`config.mk`:
```
export PLATFORM = asap7
export DESIGN_NAME = raycast_hit_resolver
export DESIGN_NICKNAME = d
export VERILOG_FILES = /design/src/rtl/raycast_hit_resolver.sv
export SDC_FILE = /design/constraint.sdc
export NUM_CORES = 1
export LEC_CHECK = 0
export BUFFER_PORTS_ARGS = -buffer_cell BUFx2_ASAP7_75t_R
export CAP_MARGIN = 20
export CORE_MARGIN = 1
export CORE_UTILIZATION = 50
export CORNER = TC
export DETAILED_ROUTE_END_ITERATION = 6
export GPL_TIMING_DRIVEN = 0
export PLACE_DENSITY = 0.76
export REMOVE_ABC_BUFFERS = 1
export SLEW_MARGIN = 15
export SYNTH_ARGS = -nofsm -noshare
export SYNTH_HDL_FRONTEND = slang
export SYNTH_SLANG_ARGS = --single-unit
export TNS_END_PERCENT = 30
```
`constraint.sdc`:
```
# times in ps, capacitances in fF
create_clock -name clk -period 380 [get_ports clk]
set_clock_uncertainty 15 [all_clocks]
set_input_delay 57 -clock clk [delete_from_list [all_inputs] [get_ports clk]]
set_output_delay 57 -clock clk [all_outputs]
set_load 1 [all_outputs]
```
`src/rtl/raycast_hit_resolver.sv`:
```
// Reduces per-pixel raycast results (primary group + one shadow group per light)
// to a single resolved-pixel record: nearest hit plus per-light visibility mask.
module raycast_hit_resolver #(
  parameter int NUM_SHAPES = 8,
  parameter int NUM_LIGHTS = 4,
  parameter int X_W        = 9,
  parameter int Y_W        = 8,
  parameter int SHAPE_AW   = (NUM_SHAPES > 1) ? $clog2(NUM_SHAPES) : 1,
  parameter int LIGHT_AW   = (NUM_LIGHTS > 1) ? $clog2(NUM_LIGHTS) : 1
) (
  input  logic                  clk,
  input  logic                  rst,
  input  logic                  frame_start,
  input  logic                  res_valid,
  output logic                  res_ready,
  input  logic                  res_hit,
  input  logic [15:0]           res_sq_distance,
  input  logic [47:0]           res_intersection,
  input  logic [SHAPE_AW-1:0]   res_shape_addr,
  input  logic                  res_is_shadow,
  input  logic [LIGHT_AW-1:0]   res_light_addr,
  input  logic                  res_last,
  input  logic [X_W-1:0]        res_pixel_x,
  input  logic [Y_W-1:0]        res_pixel_y,
  output logic                  pix_valid,
  input  logic                  pix_ready,
  output logic [X_W-1:0]        pix_x,
  output logic [Y_W-1:0]        pix_y,
  output logic                  pix_hit,
  output logic [SHAPE_AW-1:0]   pix_shape_addr,
  output logic [47:0]           pix_intersection,
  output logic [15:0]           pix_sq_distance,
  output logic [NUM_LIGHTS-1:0] pix_light_mask,
  output logic                  proto_err
);

  typedef enum logic [1:0] {PRIMARY, SHADOW, EMIT} state_t;

  localparam logic [15:0] POS_INF = 16'h7C00;

  state_t                state;
  logic [15:0]           best_dist;
  logic [47:0]           best_isect;
  logic [SHAPE_AW-1:0]   best_shape;
  logic                  best_hit;
  logic [X_W-1:0]        tag_x;
  logic [Y_W-1:0]        tag_y;
  logic                  have_tag;
  logic [LIGHT_AW-1:0]   light_cnt;
  logic [NUM_LIGHTS-1:0] mask;

  logic                  xfer, tag_bad, dist_nan, cand, prim_err, shad_err, take, occlude;
  logic [15:0]           nb_dist;
  logic [47:0]           nb_isect;
  logic [SHAPE_AW-1:0]   nb_shape;
  logic                  nb_hit;
  logic [X_W-1:0]        nb_x;
  logic [Y_W-1:0]        nb_y;
  logic [NUM_LIGHTS-1:0] nmask;

  assign xfer     = res_valid && res_ready;
  assign tag_bad  = have_tag && ((res_pixel_x != tag_x) || (res_pixel_y != tag_y));
  assign dist_nan = (&res_sq_distance[14:10]) && (|res_sq_distance[9:0]);
  // Magnitude compare on [14:0] is only meaningful for non-negative, non-NaN values.
  assign cand     = res_hit && !res_sq_distance[15] && !dist_nan
                    && (res_sq_distance[14:0] < best_dist[14:0]);
  assign prim_err = res_is_shadow || tag_bad;
  assign shad_err = !res_is_shadow || tag_bad || (res_light_addr != light_cnt);
  assign take     = !prim_err && cand;
  assign occlude  = !shad_err && res_hit && (res_shape_addr != best_shape);

  // Best/tag view including the result accepted this cycle, used when the group closes.
  assign nb_dist  = take ? res_sq_distance  : best_dist;
  assign nb_isect = take ? res_intersection : best_isect;
  assign nb_shape = take ? res_shape_addr   : best_shape;
  assign nb_hit   = take || best_hit;
  assign nb_x     = (!have_tag && !prim_err) ? res_pixel_x : tag_x;
  assign nb_y     = (!have_tag && !prim_err) ? res_pixel_y : tag_y;
  assign nmask    = occlude ? (mask & ~(NUM_LIGHTS'(1) << res_light_addr)) : mask;

  always_ff @(posedge clk) begin
    if (rst || frame_start) begin
      state            <= PRIMARY;
      res_ready        <= 1'b1;
      pix_valid        <= 1'b0;
      pix_x            <= '0;
      pix_y            <= '0;
      pix_hit          <= 1'b0;
      pix_shape_addr   <= '0;
      pix_intersection <= '0;
      pix_sq_distance  <= '0;
      pix_light_mask   <= '0;
      best_dist        <= POS_INF;
      best_isect       <= '0;
      best_shape       <= '0;
      best_hit         <= 1'b0;
      tag_x            <= '0;
      tag_y            <= '0;
      have_tag         <= 1'b0;
      light_cnt        <= '0;
      mask             <= '0;
      if (rst) proto_err <= 1'b0;
    end else begin
      case (state)
        PRIMARY: if (xfer) begin
          if (prim_err) begin
            proto_err <= 1'b1;
          end else begin
            tag_x      <= nb_x;
            tag_y      <= nb_y;
            have_tag   <= 1'b1;
            best_dist  <= nb_dist;
            best_isect <= nb_isect;
            best_shape <= nb_shape;
            best_hit   <= nb_hit;
          end
          if (res_last) begin
            if (!nb_hit) begin
              state            <= EMIT;
              res_ready        <= 1'b0;
              pix_valid        <= 1'b1;
              pix_x            <= nb_x;
              pix_y            <= nb_y;
              pix_hit          <= 1'b0;
              pix_shape_addr   <= nb_shape;
              pix_intersection <= nb_isect;
              pix_sq_distance  <= nb_dist;
              pix_light_mask   <= '0;
              mask             <= '0;
            end else begin
              state     <= SHADOW;
              mask      <= '1;
              light_cnt <= '0;
            end
          end
        end
        SHADOW: if (xfer) begin
          if (shad_err) proto_err <= 1'b1;
          mask <= nmask;
          if (res_last) begin
            light_cnt <= light_cnt + 1'b1;
            if (light_cnt == LIGHT_AW'(NUM_LIGHTS - 1)) begin
              state            <= EMIT;
              res_ready        <= 1'b0;
              pix_valid        <= 1'b1;
              pix_x            <= tag_x;
              pix_y            <= tag_y;
              pix_hit          <= best_hit;
              pix_shape_addr   <= best_shape;
              pix_intersection <= best_isect;
              pix_sq_distance  <= best_dist;
              pix_light_mask   <= nmask;
            end
          end
        end
        EMIT: if (pix_ready) begin
          state      <= PRIMARY;
          res_ready  <= 1'b1;
          pix_valid  <= 1'b0;
          best_dist  <= POS_INF;
          best_isect <= '0;
          best_shape <= '0;
          best_hit   <= 1'b0;
          have_tag   <= 1'b0;
          light_cnt  <= '0;
          mask       <= '0;
        end
        default: state <= PRIMARY;
      endcase
    end
  end

endmodule

```
==> out/metrics.csv, run 1 <==
stage,metric,value,unit
status,status,"complete, but fails checks",
status,failing checks,negative setup slack,
drt,Routed wire per std cell,2.35,um
sta,final setup fails,116,
synthesis,ys flop type,DFFHQNx1,
clock_network,root buf cell,BUFx4,
floorplan,std cell rows,62,
sta,Slew @ Worst Pin,97.8,ps
synthesis,Syn Inst Count,994,
finish,number of nets in the layout,1420,
synthesis,Simple-Gate Fraction of Synth Area,9.94,%
floorplan,DIE AREA,360,sq um
power_and_ir_drop,Power Dens Cells,7390,nW/um^2
floorplan,Top Ports,186,
setup_path,Startpoint Class,flip-flop,
sta,WHS,3.44,ps
place,Setup WS pre-CTS,-117,ps
synthesis,"flops & latches, synth",186,
global_route,vias in the first global route,10400,
finish,antenna diode count,0,
setup_path,critical path data required time,435,ps
sta,Worst Slack Setup Final,-18.3,ps
clock_network,htree depth,4,
floorplan,die width,19.0,um
sta,fin crit share,105,%
drt,final wirelength,3.44,mm
drt,Starting DRT DRC Count,232,
global_route,gr ovfl total,0,
synthesis,area share of fa/ha/maj cells after synthesis,0.0911,%
min_path,Hold Crit Class,in -> reg,
drt,Remaining DRCs,0,
finish,Finished Cell Area,186,sq um
sta,Final Hold Vio Count,0,
synthesis,Post-synth ARST share,0,%
sta,RSZ-0062 raised after global routing,yes,
finish,area of the multi-input gates,74.9,sq um
global_route,first-pass GRT wire length,5.37,mm
setup_path,crit end category,flip-flop,
global_route,largest net degree at the start of global routing,55,
sta,min Tclk post-route,398,ps
setup_path,critical path class,reg -> reg,
finish,synth-to-layout area growth,29.1,%
job,Max Cap Violations,0,
synthesis,largest family of logic cells by synthesized area,compound AO/OA/AOI/OAI gates,
drt,Via Count,11100,
clock_network,worst skew pair latency,87,ps
clock_network,CTS tree,built,
power_and_ir_drop,Pleak,0.179,uW
place,DP Wirelength,2.13,mm
floorplan,starting density of the core,50.9,%
finish,fillers,1196,
place,Post-DP Area,162,sq um
floorplan,Die Y,19.0,um
drt,M2 WL,1.32,mm
drt,Pre-antenna DRT Iters,4,
drt,vias per cell,7.57,
sta,setup TNS,-1135,ps
setup_path,critical path arrival,453,ps
finish,Reg area,54.3,sq um
drt,routed wl M4,341,um
clock_network,clock sinks,186,
clock_network,clock slew at reported path FFs,20,ps
place,GP Congestion,0.539,
power_and_ir_drop,maximum VDD drop,3.29,mV
synthesis,sequential area share after synthesis,37.7,%
synthesis,average size of a mapped cell,0.145,sq um
place,port buffer count,185,
setup_path,CP max FO,7,
synthesis,post-synthesis xor/xnor area fraction,2.00,%
finish,share of post-route cells with drive strength above 1,52.9,%
synthesis,Yosys warnings,1,
power_and_ir_drop,Pwr Total,1370,uW
synthesis,"Cell Area, Synth",144,sq um
global_route,gr usage total,11.4,%
drt,Final ANT Viol Nets,0,
clock_network,CTS Buffer Depth,2,
floorplan,core area,283,sq um
sta,Max Slew Vio Count,0,
sta,Fmax achieved,2510,MHz
drt,M3 wire length,1.69,mm
clock_network,TritonCTS Buffers,17,
synthesis,Compound-Gate Fraction of Synth Area,39.2,%
synthesis,number of distinct library cells after synthesis,41,
sta,worst rel slew slack,69.4,%
cells by family after synthesis:
kind of cell | Yosys count
xor gates and xnor gates | 18
AOI/OAI and AO/OA | 371
DFF | 186
adders and majority gates | 1
and+or+nand+nor | 157
buffers and inverters | 261
worst max-delay path: stages, from the launching register on:
cell,delay (ps)
DFFHQNx1,62
BUFx3,27
AO22x2,26
AO211x2,24
AO221x1,35
AO221x2,46
OA21x2,36
BUFx12f,26
BUFx16f,24
OA221x2,38
AOI211x1,15
final timing paths:
check / from / endpoint / slack [ps] / depth (start not counted)
max: best_dist[14]$_SDFFE_PP1P_ / pix_intersection[16]$_SDFFE_PP0P_ / -18 / 10
min: rst / pix_valid$_SDFFE_PP0P_ / 3 / 4
max reg2reg: best_dist[14]$_SDFFE_PP1P_ / pix_intersection[16]$_SDFFE_PP0P_ / -18 / 10
min reg2reg: pix_intersection[22]$_SDFFE_PP0P_ / pix_intersection[22]$_SDFFE_PP0P_ / 43 / 1
placed cells by master (no fill, tap or decap), drive strengths merged, types with 7 or more instances in the layout:
master,instances
AND4,8
AO21,25
OR2,10
OA211,43
NOR2,26
NAND2,31
DFFHQN,186
OR4,7
BUF,416
CKINVDC,8
AND2,43
INV,177
AND3,12
AOI211,86
OR3,11
OA21,72
AO32,36
XOR2,14
OA221,65
registers in the layout, summed over array words and instances (netlist names), 2 cells and up:
name,count
best_shape,3
pix_x,9
pix_light_mask,4
pix_sq_distance,16
best_dist,16
mask,4
pix_shape_addr,3
best_isect,48
tag_y,8
pix_intersection,48
light_cnt,2
pix_y,8
tag_x,9
state,2
routing by layer:
metal	vias up	share of wire, %	global-route usage (%)
M7	-	0	0
M6	0	0	0
M5	0	2.8	2.63
M4	103	9.9	3.06
M3	722	49	23.2
M2	6014	38	26.6
M1	4234	-	-
synth_stat cells (2+ instances only):
master | n | area (sq um)
OR4x1 | 7 | 0.714
AND2x2 | 43 | 3.76
AO32x1 | 36 | 4.20
BUFx4f | 8 | 0.933
INVx1 | 171 | 7.48
OR2x2 | 10 | 0.875
AOI22x1 | 6 | 0.875
AND3x1 | 11 | 0.962
BUFx2 | 66 | 4.81
OAI21x1 | 4 | 0.467
AO31x2 | 6 | 1.40
OA211x2 | 43 | 5.02
AOI221x1 | 5 | 1.02
OA21x2 | 69 | 7.04
OA31x2 | 4 | 0.875
OA221x2 | 65 | 15.2
AND4x1 | 8 | 0.816
OR3x1 | 11 | 0.962
OA22x2 | 2 | 0.292
AOI211x1 | 86 | 15.0
NAND2x1 | 31 | 2.71
BUFx12f | 6 | 1.57
AO221x1 | 3 | 0.437
XOR2x2 | 14 | 2.25
BUFx3 | 6 | 0.525
DFFHQNx1 | 186 | 54.2
XNOR2x2 | 4 | 0.642
AO211x2 | 3 | 0.700
AOI21x1 | 6 | 0.700
BUFx6f | 4 | 0.583
AO21x1 | 25 | 2.19
AO22x1 | 6 | 0.787
AND5x1 | 6 | 0.700
NOR2x1 | 26 | 2.27
area by class of cell:
| cell class | instances | share of cell area [%] |
|---|---|---|
| multi-input cells | 552 | 40.3 |
| flip-flops and latches | 186 | 29.2 |
| repair buffers | 398 | 20.6 |
| inverters | 171 | 4.06 |
| clock buffers | 18 | 2.05 |
| well taps | 124 | 1.95 |
| clock inverters | 14 | 1.86 |
timing repair:
| action | 4_1_cts | 5_1_grt |
|---|---|---|
| endpoints found under the hold margin | 88 | 4 |
| resized for setup | 30 | 7 |
| pin swaps | 100 | 53 |
| setup buffers | 40 | 6 |
| endpoints found under the setup margin | 173 | 170 |
| cloned | 13 | 1 |
| hold buffers | 118 | 4 |
power breakdown:
group          total (uW)  leakage, uW  internal, uW  switching (uW)
combinational         247        0.129           128             119
sequential            608       0.0410           597            10.4
clock                 518      0.00834           243             275
total                1370        0.179           968             405
metrics by stage:
stage	cells	utilization, %
4_1_cts	1452	65.2
2_1_floorplan	904	-
6_report	1463	65.7
5_1_grt	1463	65.7
3_3_place_gp	1213	54.0
3_5_place_dp	1249	57.1
Power figures use the tool's default switching activity.
==> run 2, diff against run 1 <==
- CORE_ASPECT_RATIO: default -> 0.6
==> run 2 against run 1 <==
The run still ends with negative setup slack unresolved. Clock power rose by 30%. First-iteration DRC count rose by 8.6%. Worst hold slack got worse by 0.59 ps. Fmax fell by 0.26%. Setup slack got worse by 1.1 ps. Register-to-register slack barely moved. Global-route usage rose by 0.74 points. Critical path depth did not move. Utilization rose by 0.63 points. Non-clock buffer count rose by 10. Cell count fell by 1.3%. Largest power group is now the clock network.
==> out/metrics.csv, run 2 (synthesis gave the netlist of run 1 again) <==
stage,metric,value,unit,change
clock_network,root buf cell,BUFx8,,was BUFx4
place,placed cell count,1222,,was 1249
place,Post-DP Area,161,sq um,was 162 sq um
drt,Final ANT Viol Nets,0,,unchanged
drt,Via Count,11500,,was 11100
clock_network,clock sinks,186,,unchanged
setup_path,critical path class,reg -> reg,,unchanged
sta,fin crit share,105,%,about the same
floorplan,std cell rows,48,,was 62
global_route,gr ovfl total,0,,unchanged
floorplan,Top Ports,186,,unchanged
setup_path,critical path data required time,427,ps,was 435 ps
clock_network,clock slew at reported path FFs,17,ps,was 20 ps
place,Setup WS pre-CTS,-137,ps,was -117 ps
floorplan,starting density of the core,50.8,%,was 50.9%
global_route,global-route M4 utilization,4.31,%,was 3.06%
finish,Largest regs,"best_isect (48), pix_intersection (48)",,unchanged
finish,synth-to-layout area growth,30.5,%,was 29.1%
clock_network,TritonCTS Buffers,17,,unchanged
floorplan,DIE AREA,362,sq um,was 360 sq um
setup_path,CP max FO,15,,was 7
global_route,first-pass GRT wire length,5.54,mm,was 5.37 mm
drt,Starting DRT DRC Count,252,,was 232
global_route,gr usage total,12.2,%,was 11.4%
power_and_ir_drop,Pwr Total,1540,uW,was 1370 uW
setup_path,Startpoint Class,flip-flop,,unchanged
place,DP Wirelength,2.27,mm,was 2.13 mm
power_and_ir_drop,Power Dens Cells,8210,nW/um^2,was 7390 nW/um^2
finish,Finished Cell Area,188,sq um,was 186 sq um
finish,Layout Utilization,66.3,%,was 65.7%
clock_network,htree depth,4,,unchanged
power_and_ir_drop,Pleak,0.189,uW,was 0.179 uW
sta,Fmax achieved,2500,MHz,was 2510 MHz
finish,number of nets in the layout,1429,,was 1420
finish,"commonest cells after routing, fill and taps aside","286 x BUFx2, 184 x DFFHQNx1, 170 x INVx1",,"was 309 x BUFx2, 184 x DFFHQNx1, 170 x INVx1"
finish,Final Non-Filler Cells,1444,,was 1463
status,failing checks,negative setup slack,,unchanged
global_route,M3 usage,22.3,%,was 23.2%
global_route,busiest grt layer,M2,,unchanged
global_route,largest net degree at the start of global routing,58,,was 55
floorplan,die width,23.9,um,was 19.0 um
clock_network,worst skew pair latency,86,ps,was 87 ps
status,status,"complete, but fails checks",,unchanged
clock_network,CTS Buffer Depth,2,,unchanged
setup_path,crit end category,flip-flop,,unchanged
power_and_ir_drop,maximum VDD drop,6.78,mV,was 3.29 mV
finish,antenna diode count,0,,unchanged
drt,Routed wire per std cell,2.60,um,was 2.35 um
sta,Slew @ Worst Pin,127,ps,was 97.8 ps
sta,RSZ-0062 raised after global routing,yes,,unchanged
setup_path,critical path arrival,446,ps,was 453 ps
sta,Max Slew Vio Count,0,,unchanged
global_route,GR M2 Demand/Resource,30.1,%,was 26.6%
sta,Worst Slack Setup Final,-19.4,ps,was -18.3 ps
sta,final setup fails,143,,was 116
sta,Final Hold Vio Count,0,,unchanged
min_path,Hold Crit Class,in -> reg,,unchanged
finish,"commonest non-fill, non-tap cell in the layout",BUFx2,,unchanged
clock_network,CTS tree,built,,unchanged
floorplan,Die Y,15.1,um,was 19.0 um
drt,Pre-antenna DRT Iters,4,,unchanged
place,GP Congestion,0.566,,was 0.539
job,Max Cap Violations,0,,unchanged
place,port buffer count,185,,unchanged
sta,min Tclk post-route,399,ps,was 398 ps
drt,Remaining DRCs,0,,unchanged
finish,share of post-route cells with drive strength above 1,53.6,%,was 52.9%
drt,final wirelength,3.75,mm,was 3.44 mm
floorplan,core area,283,sq um,about the same
drt,vias per cell,7.95,,was 7.57
global_route,vias in the first global route,10400,,about the same
sta,worst rel slew slack,60.4,%,was 69.4%
run 2: worst max-delay path, stage by stage, from the launching register on:
cell	delay (ps)
DFFHQNx1	60
AND2x2	27
OR4x1	37
OR3x1	33
OA31x2	33
BUFx3	23
OA21x2	29
BUFx16f	27
BUFx12f	23
OA221x2	40
AOI211x1	15
run 2: cell type report:
class / count / area (sq um)
clock inverters: 8 / 0.802
flip-flops and latches: 186 / 54.3
fillers: 1304 / 95.5
well taps: 96 / 2.80
clock buffers: 24 / 7.13
repair buffers: 408 / 40.3
inverters: 171 / 7.55
multi-input cells: 551 / 75.1
run 2: path summary, 6_finish.rpt:
check / start / to / slack [ps] / cells past startpoint
max: tag_y[5]$_SDFFE_PP0P_ / pix_intersection[36]$_SDFFE_PP0P_ / -19 / 10
min: res_intersection[25] / best_isect[25]$_SDFFE_PP0P_ / 3 / 3
max reg2reg: tag_y[5]$_SDFFE_PP0P_ / pix_intersection[36]$_SDFFE_PP0P_ / -19 / 10
min reg2reg: pix_sq_distance[8]$_SDFFE_PP0P_ / pix_sq_distance[8]$_SDFFE_PP0P_ / 42 / 1
run 2: through the flow:
step,TNS [ps],hold WS (ps)
2_1_floorplan,-63685,39.2
3_3_place_gp,-94967,43.1
3_5_place_dp,-15279,42.6
4_1_cts,-1120,0.0858
5_1_grt,-2751,0.0635
6_report,-1571,2.85
run 2: where the power goes:
group | internal [uW] | switching (uW) | leakage (uW) | total [uW]
clock network | 412 | 259 | 0.0122 | 671
logic | 135 | 124 | 0.136 | 259
registers | 603 | 10.3 | 0.0410 | 613
run 2: per-layer routing:
metal / vias to the layer above / share of wire (%) / wire length, um
M7: - / 0 / 0
M6: 0 / 0 / 0
M5: 2 / 3.1 / 118
M4: 130 / 12 / 446
M3: 878 / 44 / 1670
M2: 6217 / 41 / 1520
M1: 4248 / - / -
run 2: what timing repair did:
action	in CTS	in global routing
setup buffers	54	18
hold endpoints to repair	71	23
setup endpoints to repair	171	168
gates resized for setup	54	7
gates cloned	14	5
hold buffers	77	23
pin swaps	136	36
==> run 3, diff against run 2 <==
- CELL_PAD_IN_SITES_DETAIL_PLACEMENT: default -> 0
- CELL_PAD_IN_SITES_GLOBAL_PLACEMENT: default -> 2
- CORE_UTILIZATION: 50 -> 35
- PLACE_DENSITY: 0.76 -> default
- PLACE_DENSITY_LB_ADDON: default -> 0.1
==> run 3 against run 2 <==
Via count is 6.2% lower. Wire length is 3.0% higher. Worst hold slack improved by 0.81 ps. Critical path depth increased by 1. Combinational power decreased by 3%. Sequential cell count stayed put. Sequential power hardly changed. The flow still finishes with violations (negative setup slack). Largest power group unchanged. Utilization decreased by 20 points.
==> out/metrics.csv, run 3 (synthesis gave the netlist of run 1 again) <==
stage,metric,value,unit,change
status,status,"complete, but fails checks",,unchanged
status,failing checks,negative setup slack,,unchanged
setup_path,critical path class,reg -> reg,,unchanged
setup_path,critical path data required time,429,ps,was 427 ps
clock_network,clock sinks,186,,unchanged
floorplan,DIE AREA,499,sq um,was 362 sq um
finish,Final Non-Filler Cells,1459,,was 1444
setup_path,Reg2Reg Depth,11,,was 10
drt,Starting DRT DRC Count,236,,was 252
finish,"commonest non-fill, non-tap cell in the layout",BUFx2,,unchanged
finish,area of the multi-input gates,75.0,sq um,was 75.1 sq um
finish,fillers,2087,,was 1304
sta,setup TNS,-2334,ps,was -1571 ps
min_path,Hold Crit Class,in -> reg,,unchanged
drt,Remaining DRCs,0,,unchanged
power_and_ir_drop,Power Dens Cells,7940,nW/um^2,was 8210 nW/um^2
sta,worst rel slew slack,62.9,%,was 60.4%
floorplan,Top Ports,186,,unchanged
drt,routed wl M4,233,um,was 446 um
finish,number of nets in the layout,1397,,was 1429
sta,WHS,3.66,ps,was 2.85 ps
finish,Largest regs,"best_isect (48), pix_intersection (48)",,unchanged
finish,Reg area,54.3,sq um,unchanged
clock_network,worst skew pair latency,83,ps,was 86 ps
global_route,gr usage total,9.26,%,was 12.2%
clock_network,CTS Buffer Depth,2,,unchanged
floorplan,std cell rows,57,,was 48
finish,synth-to-layout area growth,30.0,%,was 30.5%
floorplan,starting density of the core,35.8,%,was 50.8%
drt,Routed wire per std cell,2.65,um,was 2.60 um
sta,final setup fails,160,,was 143
place,port buffer count,185,,unchanged
global_route,gr ovfl total,0,,unchanged
power_and_ir_drop,Pleak,0.182,uW,was 0.189 uW
setup_path,Startpoint Class,flip-flop,,unchanged
place,Setup WS pre-CTS,-153,ps,was -137 ps
floorplan,Die Y,17.7,um,was 15.1 um
finish,"commonest cells after routing, fill and taps aside","285 x BUFx2, 184 x DFFHQNx1, 170 x INVx1",,"was 286 x BUFx2, 184 x DFFHQNx1, 170 x INVx1"
floorplan,die width,28.2,um,was 23.9 um
clock_network,root buf cell,BUFx8,,unchanged
min_path,Min-Delay Startpoint,res_intersection[28],,was res_intersection[25]
power_and_ir_drop,maximum VDD drop,3.67,mV,was 6.78 mV
finish,share of post-route cells with drive strength above 1,52.3,%,was 53.6%
min_path,WHS Path Cells,3,,unchanged
clock_network,CTS tree,built,,unchanged
drt,M3 wire length,1.69,mm,was 1.67 mm
clock_network,clock slew at reported path FFs,15,ps,was 17 ps
sta,min Tclk post-route,407,ps,was 399 ps
sta,RSZ-0062 raised after global routing,yes,,unchanged
setup_path,R2R Setup Slk,-27,ps,was -19 ps
drt,M2 WL,1.79,mm,was 1.52 mm
drt,vias per cell,7.38,,was 7.95
setup_path,Crit Reg-Reg Endpoint,best_dist[12]$_SDFFE_PP1P_,,was pix_intersection[36]$_SDFFE_PP0P_
place,DP Wirelength,2.49,mm,was 2.27 mm
sta,fin crit share,107,%,was 105%
setup_path,CP Launch Point,best_dist[14]$_SDFFE_PP1P_,,was tag_y[5]$_SDFFE_PP0P_
sta,Worst Slack Setup Final,-26.6,ps,was -19.4 ps
job,Max Cap Violations,0,,unchanged
setup_path,CP max FO,7,,was 15
min_path,Hold Crit Endpoint,best_isect[28]$_SDFFE_PP0P_,,was best_isect[25]$_SDFFE_PP0P_
sta,Max Slew Vio Count,0,,unchanged
clock_network,htree depth,4,,unchanged
setup_path,crit end category,flip-flop,,unchanged
global_route,first-pass GRT wire length,5.79,mm,was 5.54 mm
sta,Slew @ Worst Pin,119,ps,was 127 ps
drt,Via Count,10800,,was 11500
setup_path,critical path arrival,455,ps,was 446 ps
drt,Final ANT Viol Nets,0,,unchanged
drt,Pre-antenna DRT Iters,3,,was 4
finish,antenna diode count,0,,unchanged
setup_path,Reg2Reg Launch Point,best_dist[14]$_SDFFE_PP1P_,,was tag_y[5]$_SDFFE_PP0P_
sta,Fmax achieved,2460,MHz,was 2500 MHz
clock_network,TritonCTS Buffers,17,,unchanged
sta,Final Hold Vio Count,0,,unchanged
global_route,largest net degree at the start of global routing,47,,was 58
place,placed cell count,1269,,was 1222
place,GP Congestion,0.552,,was 0.566
floorplan,core area,402,sq um,was 283 sq um
global_route,vias in the first global route,10300,,was 10400
drt,final wirelength,3.87,mm,was 3.75 mm
==> run 3: cell types whose count changed in the layout (fill, tap and decap cells not counted), sizes merged <==
cell / previous run / this run
BUF: 432 / 394
CKINVDC: 0 / 7
INV: 179 / 178
==> run 3: per-stage QoR <==
| stage | total power [uW] | utilization (%) | instance area, sq um |
|---|---|---|---|
| after floorplan | 758 | - | 136 |
| after global placement | 822 | 38.1 | 153 |
| after detailed placement | 841 | 40.4 | 163 |
| after CTS | 1490 | 46.2 | 186 |
| after global routing | 1520 | 46.5 | 187 |
| final | 1490 | 46.5 | 187 |
==> run 3: how the worst max path moves through the flow <==
stage                     slack [ps]                               end  cells after the start
after floorplan                 -445             pix_x[0]$_SDFFE_PP0P_                      7
after global placement          -662             pix_x[5]$_SDFFE_PP0P_                      7
after detailed placement        -153       best_isect[45]$_SDFFE_PP0P_                      8
after CTS                        -24   pix_sq_distance[8]$_SDFFE_PP0P_                     10
after global routing             -36  pix_intersection[7]$_SDFFE_PP0P_                     10
final                            -27        best_dist[12]$_SDFFE_PP1P_                     11
==> run 3: timing repair <==
item	4_1_cts	5_1_grt
hold endpoints to repair	77	0
setup buffers	39	5
endpoints found under the setup margin	169	169
pin swaps	138	16
gates cloned	12	2
resized for setup	38	8
hold buffers	100	0
==> run 3: power breakdown <==
| group | leakage [uW] | switching (uW) | total [uW] | internal, uW |
|---|---|---|---|---|
| Combinational | 0.130 | 121 | 251 | 129 |
| Clock | 0.0109 | 291 | 622 | 332 |
| Sequential | 0.0410 | 10.5 | 612 | 601 |
| Total | 0.182 | 422 | 1490 | 1060 |
==> run 3: area by class of cell <==
class                      instances  area share, %
timing repair buffer             376           20.1
multi-input combinational        551           40.1
tap                              143           2.23
clock inverter                    14           1.57
sequential                       186           29.0
clock buffer                      18           2.90
inverter                         171           4.14
==> run 3: critical path: stages (launching register included) <==
cell	delay [ps]
DFFHQNx1	63
BUFx3	27
OR2x2	23
AO211x2	24
AO221x1	34
AO221x2	47
BUFx3	24
OA31x2	34
OA21x2	35
BUFx6f	23
BUFx12f	22
AOI22x1	12
==> run 3: routing by layer <==
layer  up-vias  share of wire [%]  track usage (%)
M1        4184                  -                -
M5           0                3.9             2.93
M4         145                6.0             2.40
M2        5966                 46             23.3
M3         473                 44             16.9
M7           -                  0                0
M6           0                  0                0
